===== config.mk =====
export PLATFORM = ihp-sg13g2
export DESIGN_NAME = led_pattern_arbiter_flat
export DESIGN_NICKNAME = d
export VERILOG_FILES = /design/src/rtl/led_pattern_if.sv /design/src/rtl/led_pattern_arbiter.sv /design/src/flat_wrapper.sv
export SDC_FILE = /design/constraint.sdc
export NUM_CORES = 1
export LEC_CHECK = 0
export BUFFER_PORTS_ARGS = -buffer_cell sg13g2_buf_2
export CAP_MARGIN = 20
export CORE_MARGIN = 20
export CORE_UTILIZATION = 40
export CTS_BUF_LIST = sg13g2_buf_4 sg13g2_buf_8 sg13g2_buf_16
export DETAILED_ROUTE_END_ITERATION = 12
export GPL_TIMING_DRIVEN = 0
export SYNTH_ARGS = -nofsm -noshare
export SYNTH_HDL_FRONTEND = slang
export SYNTH_SLANG_ARGS = --single-unit
export TNS_END_PERCENT = 100

===== constraint.sdc =====
create_clock -name clk -period 4.35 [get_ports clk]
set_clock_uncertainty 0.2 [all_clocks]
set_input_delay 0.6525 -clock clk [delete_from_list [all_inputs] [get_ports clk]]
set_output_delay 0.6525 -clock clk [all_outputs]
set_load 0.05 [all_outputs]

===== src/rtl/led_pattern_if.sv =====
// Requester-side bundle for the LED pattern arbiter.
// Masters drive req/req_pattern; the arbiter reports ack, grant, busy and done.
interface led_pattern_if #(
    parameter int NUM_REQ = 3
);
    logic [NUM_REQ-1:0]   req;
    logic [8*NUM_REQ-1:0] req_pattern;
    logic [NUM_REQ-1:0]   req_ack;
    logic [NUM_REQ-1:0]   grant;
    logic                 busy;
    logic                 done;

    modport master (
        output req, req_pattern,
        input  req_ack, grant, busy, done
    );

    modport slave (
        input  req, req_pattern,
        output req_ack, grant, busy, done
    );
endinterface


===== src/rtl/led_pattern_arbiter.sv =====
// Round-robin owner of the board LED: plays one captured 8-step pattern
// per grant, paced by a step prescaler and gated by a debounced button.
module led_pattern_arbiter #(
    parameter int NUM_REQ         = 3,
    parameter int CNT_W           = 24,
    parameter int STEP_CYCLES     = 4000000,
    parameter int DEBOUNCE_CYCLES = 100000
) (
    input  logic         clk,
    input  logic         rst,
    input  logic         button,
    led_pattern_if.slave bus,
    output logic         led
);
    localparam int IDX_W = (NUM_REQ > 1) ? $clog2(NUM_REQ) : 1;

    typedef enum logic {IDLE, PLAY} state_t;

    state_t             state, state_nxt;
    logic [IDX_W-1:0]   last_grant, sel, cand;
    logic [NUM_REQ-1:0] sel_oh;
    logic               found;
    logic [7:0]         pattern;
    logic [2:0]         step;
    logic [CNT_W-1:0]   presc, db_cnt;
    logic               sync1, btn_sync, btn_db;
    logic               led_raw, step_end, play_end;
    int                 j;

    assign step_end = (presc == CNT_W'(STEP_CYCLES - 1));
    assign play_end = (state == PLAY) && step_end && (step == 3'd7);

    // Search starts one past the last owner and wraps.
    always_comb begin
        found  = 1'b0;
        sel    = last_grant;
        sel_oh = '0;
        j      = 0;
        cand   = '0;
        for (int k = 1; k <= NUM_REQ; k++) begin
            j = int'(last_grant) + k;
            if (j >= NUM_REQ) j = j - NUM_REQ;
            cand = IDX_W'(j);
            if (!found && bus.req[cand]) begin
                found = 1'b1;
                sel   = cand;
            end
        end
        sel_oh[sel] = found;
    end

    always_ff @(posedge clk or posedge rst) begin
        if (rst) state <= IDLE;
        else     state <= state_nxt;
    end

    always_comb begin
        state_nxt = state;
        unique case (state)
            IDLE: if (found)    state_nxt = PLAY;
            PLAY: if (play_end) state_nxt = IDLE;
        endcase
    end

    always_comb begin
        bus.busy = (state == PLAY);
        led_raw  = (state == PLAY) ? pattern[step] : 1'b0;
    end

    always_ff @(posedge clk or posedge rst) begin
        if (rst) begin
            bus.grant   <= '0;
            bus.req_ack <= '0;
            bus.done    <= 1'b0;
            pattern     <= '0;
            step        <= '0;
            presc       <= '0;
            last_grant  <= IDX_W'(NUM_REQ - 1);
        end else begin
            bus.req_ack <= '0;
            bus.done    <= 1'b0;
            if (state == IDLE) begin
                if (found) begin
                    pattern     <= bus.req_pattern[{sel, 3'b000} +: 8];
                    bus.grant   <= sel_oh;
                    bus.req_ack <= sel_oh;
                    last_grant  <= sel;
                    step        <= '0;
                    presc       <= '0;
                end
            end else if (step_end) begin
                presc <= '0;
                if (step == 3'd7) begin
                    bus.grant <= '0;
                    bus.done  <= 1'b1;
                end else begin
                    step <= step + 3'd1;
                end
            end else begin
                presc <= presc + CNT_W'(1);
            end
        end
    end

    // Button must differ from the accepted level for a full window to flip.
    always_ff @(posedge clk or posedge rst) begin
        if (rst) begin
            sync1    <= 1'b0;
            btn_sync <= 1'b0;
            btn_db   <= 1'b0;
            db_cnt   <= '0;
        end else begin
            sync1    <= button;
            btn_sync <= sync1;
            if (btn_sync == btn_db) begin
                db_cnt <= '0;
            end else if (db_cnt == CNT_W'(DEBOUNCE_CYCLES - 1)) begin
                btn_db <= btn_sync;
                db_cnt <= '0;
            end else begin
                db_cnt <= db_cnt + CNT_W'(1);
            end
        end
    end

    assign led = led_raw & btn_db;
endmodule


===== src/flat_wrapper.sv =====
// flat-port wrapper written by rule: the top's interface ports become plain ports
module led_pattern_arbiter_flat 
#(
    parameter int NUM_REQ         = 3,
    parameter int CNT_W           = 24,
    parameter int STEP_CYCLES     = 4000000,
    parameter int DEBOUNCE_CYCLES = 100000
)
  (clk, rst, button, led, bus_req, bus_req_pattern, bus_req_ack, bus_grant, bus_busy, bus_done);
  led_pattern_if #(.NUM_REQ(NUM_REQ)) bus_i ();
  input  logic clk;
  input  logic rst;
  input  logic button;
  output logic led;
  input wire logic [$bits(bus_i.req)-1:0] bus_req;
  input wire logic [$bits(bus_i.req_pattern)-1:0] bus_req_pattern;
  output wire logic [$bits(bus_i.req_ack)-1:0] bus_req_ack;
  output wire logic [$bits(bus_i.grant)-1:0] bus_grant;
  output wire logic [$bits(bus_i.busy)-1:0] bus_busy;
  output wire logic [$bits(bus_i.done)-1:0] bus_done;
  assign bus_i.req = bus_req;
  assign bus_i.req_pattern = bus_req_pattern;
  assign bus_req_ack = bus_i.req_ack;
  assign bus_grant = bus_i.grant;
  assign bus_busy = bus_i.busy;
  assign bus_done = bus_i.done;
  led_pattern_arbiter #(.NUM_REQ(NUM_REQ), .CNT_W(CNT_W), .STEP_CYCLES(STEP_CYCLES), .DEBOUNCE_CYCLES(DEBOUNCE_CYCLES)) u_core (.clk(clk), .rst(rst), .button(button), .bus(bus_i), .led(led));
endmodule

# ---- Word-level counts from Yosys, hierarchy flattened
# Index checks and enable logic that the tools add are counted.
dict set report op_classes {
  n_mux 41
  n_shift 1
  reduce_logical 12
  div 0
  eq_ne 7
  multipliers 0
  order_cmp 9
  bitwise_logic 4
  add_sub_neg 9
}
# operator count
set op_table {}
lappend op_table {{24-bit two-way mux} 5}
lappend op_table {{24-bit by 1-bit adder with 24-bit output (second input constant)} 2}
lappend op_table {{3-bit two-way mux} 10}
lappend op_table {{24-bit by 17-bit equality test with 1-bit output (second input constant)} 1}
lappend op_table {{24-bit by 22-bit equality test with 1-bit output (second input constant)} 1}
lappend op_table {{24-bit by 6-bit variable part select with 8-bit output} 1}
lappend op_table {{1-bit two-way mux} 14}
lappend op_table {{2-bit by 3-bit less-than comparator with 1-bit output (second input constant)} 4}
lappend op_table {{2-bit two-way mux} 6}
lappend op_table {{3-bit by 2-bit >= comparator with 1-bit output (second input constant)} 3}
lappend op_table {{2-bit by 2-bit adder with 3-bit output (second input constant)} 2}
lappend op_table {{1-bit binary-select mux with 2-bit select} 3}
lappend op_table {{2-bit != test (second input constant)} 3}
lappend op_table {{3-bit AND reduction} 2}
lappend op_table {{1-bit logical AND} 5}
lappend op_table {{3-bit by 4-bit less-than comparator with 1-bit output (second input constant)} 1}
lappend op_table {{2-bit AND reduction} 2}
lappend op_table {{2-bit by 1-bit subtractor with 2-bit output (second input constant)} 2}
lappend op_table {{2-bit by 1-bit adder with 3-bit output (second input constant)} 1}
lappend op_table {{3-bit by 1-bit adder with 3-bit output (second input constant)} 1}
lappend op_table {{3-bit bitwise AND} 1}
lappend op_table {{1-bit binary-select mux with 3-bit select} 1}
lappend op_table {{3-bit equality test (second input constant)} 1}
lappend op_table {{1-bit demux with 2-bit select} 1}
lappend op_table {{other kinds (8)} 10}
dict set report totals {
  in_bits 30
  elab_cells 95
  mem_bits_ro 0
  latch_bits 0
  mem_count 0
  ram_bits 0
  regBits 72
  out_inout_bits 9
}

# ---- Depth between registers and ports, before layout
dict set report depth {
  word_depth 19
  mapped_depth 7
}

# ---- Least setup slack after synthesis
# Ideal clock, no wire load.
dict set report synth_timing {
  kind {input to register}
  from {in bus_req[0]}
  to {reg u_core.pattern[0]}
  path_buffers 1
  cell_stages 7
  arrival_ns 1.416
  path_slack_ns 2.608
  setup_time_ns 0.126
  cell_sequence {nor2b_1 > o21ai_1 > nand2b_1 > buf_1 > mux2_1 > a221oi_1 > a21oi_1}
}
dict set report synth_between {
  elab_chain_len 10
}
# element line_no
set synth_lines {}
lappend synth_lines {{start, declared} flat_wrapper.sv:15} ;# input wire logic [$bits(bus_i.req)-1:0] bus_req;
lappend synth_lines {{1-bit binary-select mux with 2-bit select} led_pattern_arbiter.sv:44} ;# if (!found && bus.req[cand]) begin
lappend synth_lines {{1-bit two-way mux (implied by the code)} led_pattern_arbiter.sv:44}
lappend synth_lines {{1-bit two-way mux} led_pattern_arbiter.sv:44}
lappend synth_lines {{1-bit logical NOT} led_pattern_arbiter.sv:44}
lappend synth_lines {{1-bit logical AND} led_pattern_arbiter.sv:44}
lappend synth_lines {{1-bit two-way mux} led_pattern_arbiter.sv:44}
lappend synth_lines {{1-bit logical NOT} led_pattern_arbiter.sv:44}
lappend synth_lines {{1-bit logical AND} led_pattern_arbiter.sv:44}
lappend synth_lines {{2-bit two-way mux / 1-bit two-way mux (equally long branches)} led_pattern_arbiter.sv:44}
lappend synth_lines {{24-bit by 6-bit variable part select with 8-bit output / 2-bit AND reduction (equally long branches)} n/a}
lappend synth_lines {{end signal, assigned} led_pattern_arbiter.sv:84} ;# pattern <= bus.req_pattern[{sel, 3'b000} +: 8];
lappend synth_lines {{end, declared} led_pattern_arbiter.sv:23} ;# logic [7:0] pattern;
# Several ways; a longest one is shown, not always the timed one. The select of a mux whose other input is x is not followed.
# A chain may end at the register's enable or synchronous reset.

# ---- Worst setup path after layout
dict set report layout_timing {
  from {reg u_core.state (netlist: u_core.bus.busy)}
  to {out led}
}
dict set report layout_between {
  elab_chain_len 2
}
# element line_no
set layout_lines {}
lappend layout_lines {{start, declared} led_pattern_arbiter.sv:19} ;# state_t state, state_nxt;
lappend layout_lines {{start signal, assigned} led_pattern_arbiter.sv:54} ;# else state <= state_nxt;
lappend layout_lines {{1-bit two-way mux} led_pattern_arbiter.sv:67} ;# led_raw = (state == PLAY) ? pattern[step] : 1'b0;
lappend layout_lines {{1-bit bitwise AND} led_pattern_arbiter.sv:126} ;# assign led = led_raw & btn_db;
lappend layout_lines {{end, declared} flat_wrapper.sv:14} ;# output logic led;
# No other way between the ends.

==> metrics.log <==
[metrics] outcome: finished, violations left
[metrics] violated checks: negative hold slack, max-fanout violations
[metrics] Layout fillers: 905
[metrics] largest incremental delay on the critical path: 270 ps
[metrics] share of the synthesized area in the top cell type: 53.3%
[metrics] Syn Std Cell Area: 6620 µm²
[metrics] Post-route DRC: 0
[metrics] total of cells resized after clock tree synthesis: 0
[metrics] type of element launching the critical path: flop
[metrics] Hold Worst Slack: -1.96 ps
[metrics] setup-violating endpoint count in the final report: 0
[metrics] number of clock sinks seen by CTS: 72
[metrics] number of iterations in the first detailed-routing pass: 4
[metrics] cell-internal power: 0.00148 W
[metrics] Nets: 488
[metrics] Die Height: 169 µm
[metrics] destination of the worst register-to-register timing path: u_core.bus.grant[2]
[metrics] number of buffers created by CTS: 17
[metrics] standard cell core area: 16,000 µm²
[metrics] via count of the first global-routing pass: 3,046
[metrics] number of hold buffers added after cts: 0
[metrics] worst-path cell chain: buf_1 -> buf_1 -> and3_1 -> buf_2
[metrics] final wirelength: 11,600 µm
[metrics] setup bufs post-CTS: 0
[metrics] slowest cell on the critical path: dfrbpq_1
[metrics] number of max-fanout violations in the final report: 1
[metrics] final count of pins violating max slew: 0
[metrics] part of the power in combinational logic: 3.1%
[metrics] final non-filler cell total: 464
[metrics] initial core utilization: 41.4%
[metrics] total count of hold-check failures in the final report: 1
[metrics] cell type contributing the most total cell area after synthesis: dfrbpq_1
[metrics] count of vias placed by the detailed router: 2,989
[metrics] Final min period: 2260 ps
[metrics] WL/cell: 24.9 µm
[metrics] cell depth of the worst min-delay path: 0
[metrics] highest achievable clock rate: 443 MHz
[metrics] cells after synthesis: 378
[metrics] fraction of the mapped netlist area in compound gates: 11.0%
[metrics] Iteration-0 DRC Markers: 94
[metrics] Avg Inst Size Synth: 17.5 µm²
[metrics] Placed Area: 7130 µm²
[metrics] part of the Yosys area used for sequential elements: 53.3%
[metrics] aggregate negative setup slack: 0 ps
[metrics] maximum number of pins on one net before global-route repair: 17
[metrics] Worst Path Buf+Inv: 3
[metrics] Post-synth top flop: dfrbpq_1
[metrics] net load switching power: 0.000258 W
[metrics] number of distinct library cells after synthesis: 30
[metrics] share of the clock period used by the worst path after layout: 51.9%
[metrics] maximum fanout encountered on the critical timing path: 8
[metrics] area share of xor/xnor cells in the synthesized design: 5.26%
[metrics] worst path required time: 3500 ps
[metrics] initial antenna violation count: 0
[metrics] proportion of power drawn by flip-flops and latches: 51.4%
[metrics] Post-DRT Antenna Nets: 0
[metrics] Hold Path End: u_core.btn_sync
[metrics] buffer depth of the longest clock path: 2
[metrics] static leakage: 556 nW
[metrics] Area growth, synth to finish: 19.6%
[metrics] Switching Fraction: 14.9%
[metrics] buffers added on ports: 38
[metrics] wire length of the first global-routing pass: 18,800 µm
[metrics] net count after synthesis: 408
[metrics] portion of total power attributed to the clock network: 45.5%
[metrics] cell area after layout: 7910 µm²
[metrics] floorplan die width: 169 µm
[metrics] HPWL Detailed: 8850 µm
[metrics] min-delay src: u_core.sync1
[metrics] global route overflow: 0
[metrics] maximum vdd ir drop: 4.96 mV
[metrics] Top-Level Pins: 39
[metrics] final antenna diode count: 0
[metrics] main combinational cell family by area after synthesis: simple AND/OR/NAND/NOR gates
[metrics] Global Route Usage Sum: 5.75%
[metrics] well tap count: 0
[metrics] PD cells: 219 nW/µm²
[metrics] Synth area leaders: dfrbpq_1, nor2_1, o21ai_1
[metrics] count of H-tree levels built during CTS: 4
[metrics] count of synthesis-stage warnings from yosys: 1
[metrics] clock tree from TritonCTS: built
[metrics] arrival time at the worst endpoint: 1400 ps
[metrics] cell family contributing the most delay on the critical path: buffers and inverters
[metrics] floorplan die area: 28,400 µm²
[metrics] number of cells on the worst reg-to-reg path: 8
[metrics] Max-Cap Viols: 0
[metrics] category of the critical setup timing path: reg2out
[metrics] number of storage elements in the synthesis netlist: 72
[metrics] multiplexer share of the synthesized area: 5.26%
[metrics] setup repair after global routing missed its margin: no
[metrics] class of the worst hold path: reg2reg
[metrics] later-pin clock latency in the skew report: 460 ps
[metrics] most common library cells after synthesis: dfrbpq_1, nor2_1, o21ai_1, nand3_1
[metrics] dpl cells: 439
[metrics] FF-to-FF setup slack: 2320 ps
[metrics] actual slew at the worst max-slew pin: 416 ps
[metrics] worst-case headroom to the max-slew limit: 83.4%
[metrics] kind of capture point of the worst setup path: output port
[metrics] reg-to-reg startpoint: u_core.presc[0]
[metrics] most numerous cell on the critical path: buf_1
[metrics] most used standard cell by instance count after synthesis: dfrbpq_1
[metrics] fraction of the mapped netlist area in simple logic gates: 21.7%
[metrics] via count normalized by instance count: 6.44
[metrics] proportion of layout cells with a drive suffix above 1: 12.9%
[metrics] RD Place Congestion: 0.537
[metrics] Worst-path clk slew: 30 ps
[metrics] FP Rows: 33
[metrics] root buf cell: buf_4
==> power groups by stage <==
| stage | registers (W) | clock network, W | logic, W |
|---|---|---|---|
| 2_1_floorplan | 0.000903 | 0 | 0.0000304 |
| 3_3_place_gp | 0.000903 | 0 | 0.0000496 |
| 3_5_place_dp | 0.000900 | 0 | 0.0000549 |
| 4_1_cts | 0.000891 | 0.000807 | 0.0000551 |
| 5_1_grt | 0.000892 | 0.000838 | 0.0000605 |
| 6_report | 0.000891 | 0.000790 | 0.0000545 |
==> sequential cells by signal, indices dropped and copies added, names as in the netlist <==
name	flops
u_core.bus.busy	1
u_core.sync1	1
u_core.btn_sync	1
u_core.last_grant	2
u_core.presc	24
u_core.pattern	8
u_core.bus.grant	3
u_core.btn_db	1
u_core.bus.req_ack	3
u_core.db_cnt	24
u_core.step	3
u_core.bus.done	1
==> metrics by stage <==
step	util [%]	setup slack, ps	power (W)
global route	49.5	2000	0.00179
floorplan	-	2040	0.000934
finish	49.5	2090	0.00174
global placement	43.6	1520	0.000952
detailed placement	44.6	2120	0.000955
CTS	49.5	2060	0.00175
==> final cells by class <==
class / instances / area (µm²) / area share, %
buffer: 14 / 116 / 1.47
clock buffer: 17 / 740 / 9.35
clock inverter: 8 / 43.5 / 0.550
inverter: 20 / 109 / 1.38
multi-input combinational: 272 / 2870 / 36.2
sequential: 72 / 3530 / 44.6
timing repair buffer: 61 / 512 / 6.46
==> worst max-delay path by stage <==
| stage | start | cells after the start | endpoint |
|---|---|---|---|
| after CTS | u_core.bus.busy | 4 | led |
| final | u_core.bus.busy | 4 | led |
| after global routing | u_core.step[0] | 6 | led |
| after floorplan | rst | 1 | u_core.btn_db |
| after global placement | rst | 2 | u_core.presc[0] |
| after detailed placement | bus_req[1] | 9 | u_core.pattern[0] |
==> layout by cell type, fill, tap and decap left out <==
cell type	netlist	final
a221oi_1	4	4
xor2_1	12	12
buf_2	0	38
and3_1	6	6
o21ai_1	32	32
nor2b_1	2	2
nand2b_1	7	7
mux2_1	15	15
dfrbpq_1	72	72
buf_4	2	3
nand4_1	11	11
or3_1	2	2
nor4_2	1	1
a22oi_1	6	6
nand3_1	26	26
a21o_1	10	10
nor2_2	1	1
and2_1	7	7
or2_1	6	6
nor4_1	7	7
nand2_1	21	21
nor2_1	45	45
a21oi_1	21	21
inv_1	20	28
nor3_1	7	7
buf_16	0	16
nand3b_1	1	1
xnor2_1	12	12
and4_1	7	7
mux4_1	2	2
buf_1	12	35
nor3_2	1	1
==> layer usage <==
metal   wire, µm  vias up  track usage, %
Metal1         -     1563               -
Metal3      4970       43            8.91
Metal4       257        0           0.418
Metal5         0        -               0
Metal2      6340     1383            14.4
==> cell families after synthesis <==
logic type / Yosys count
compound gates: 73
xor+xnor: 24
buf+inv: 34
flops: 72
mux: 17
simple gates: 158
Power figures use the tool's default switching activity.
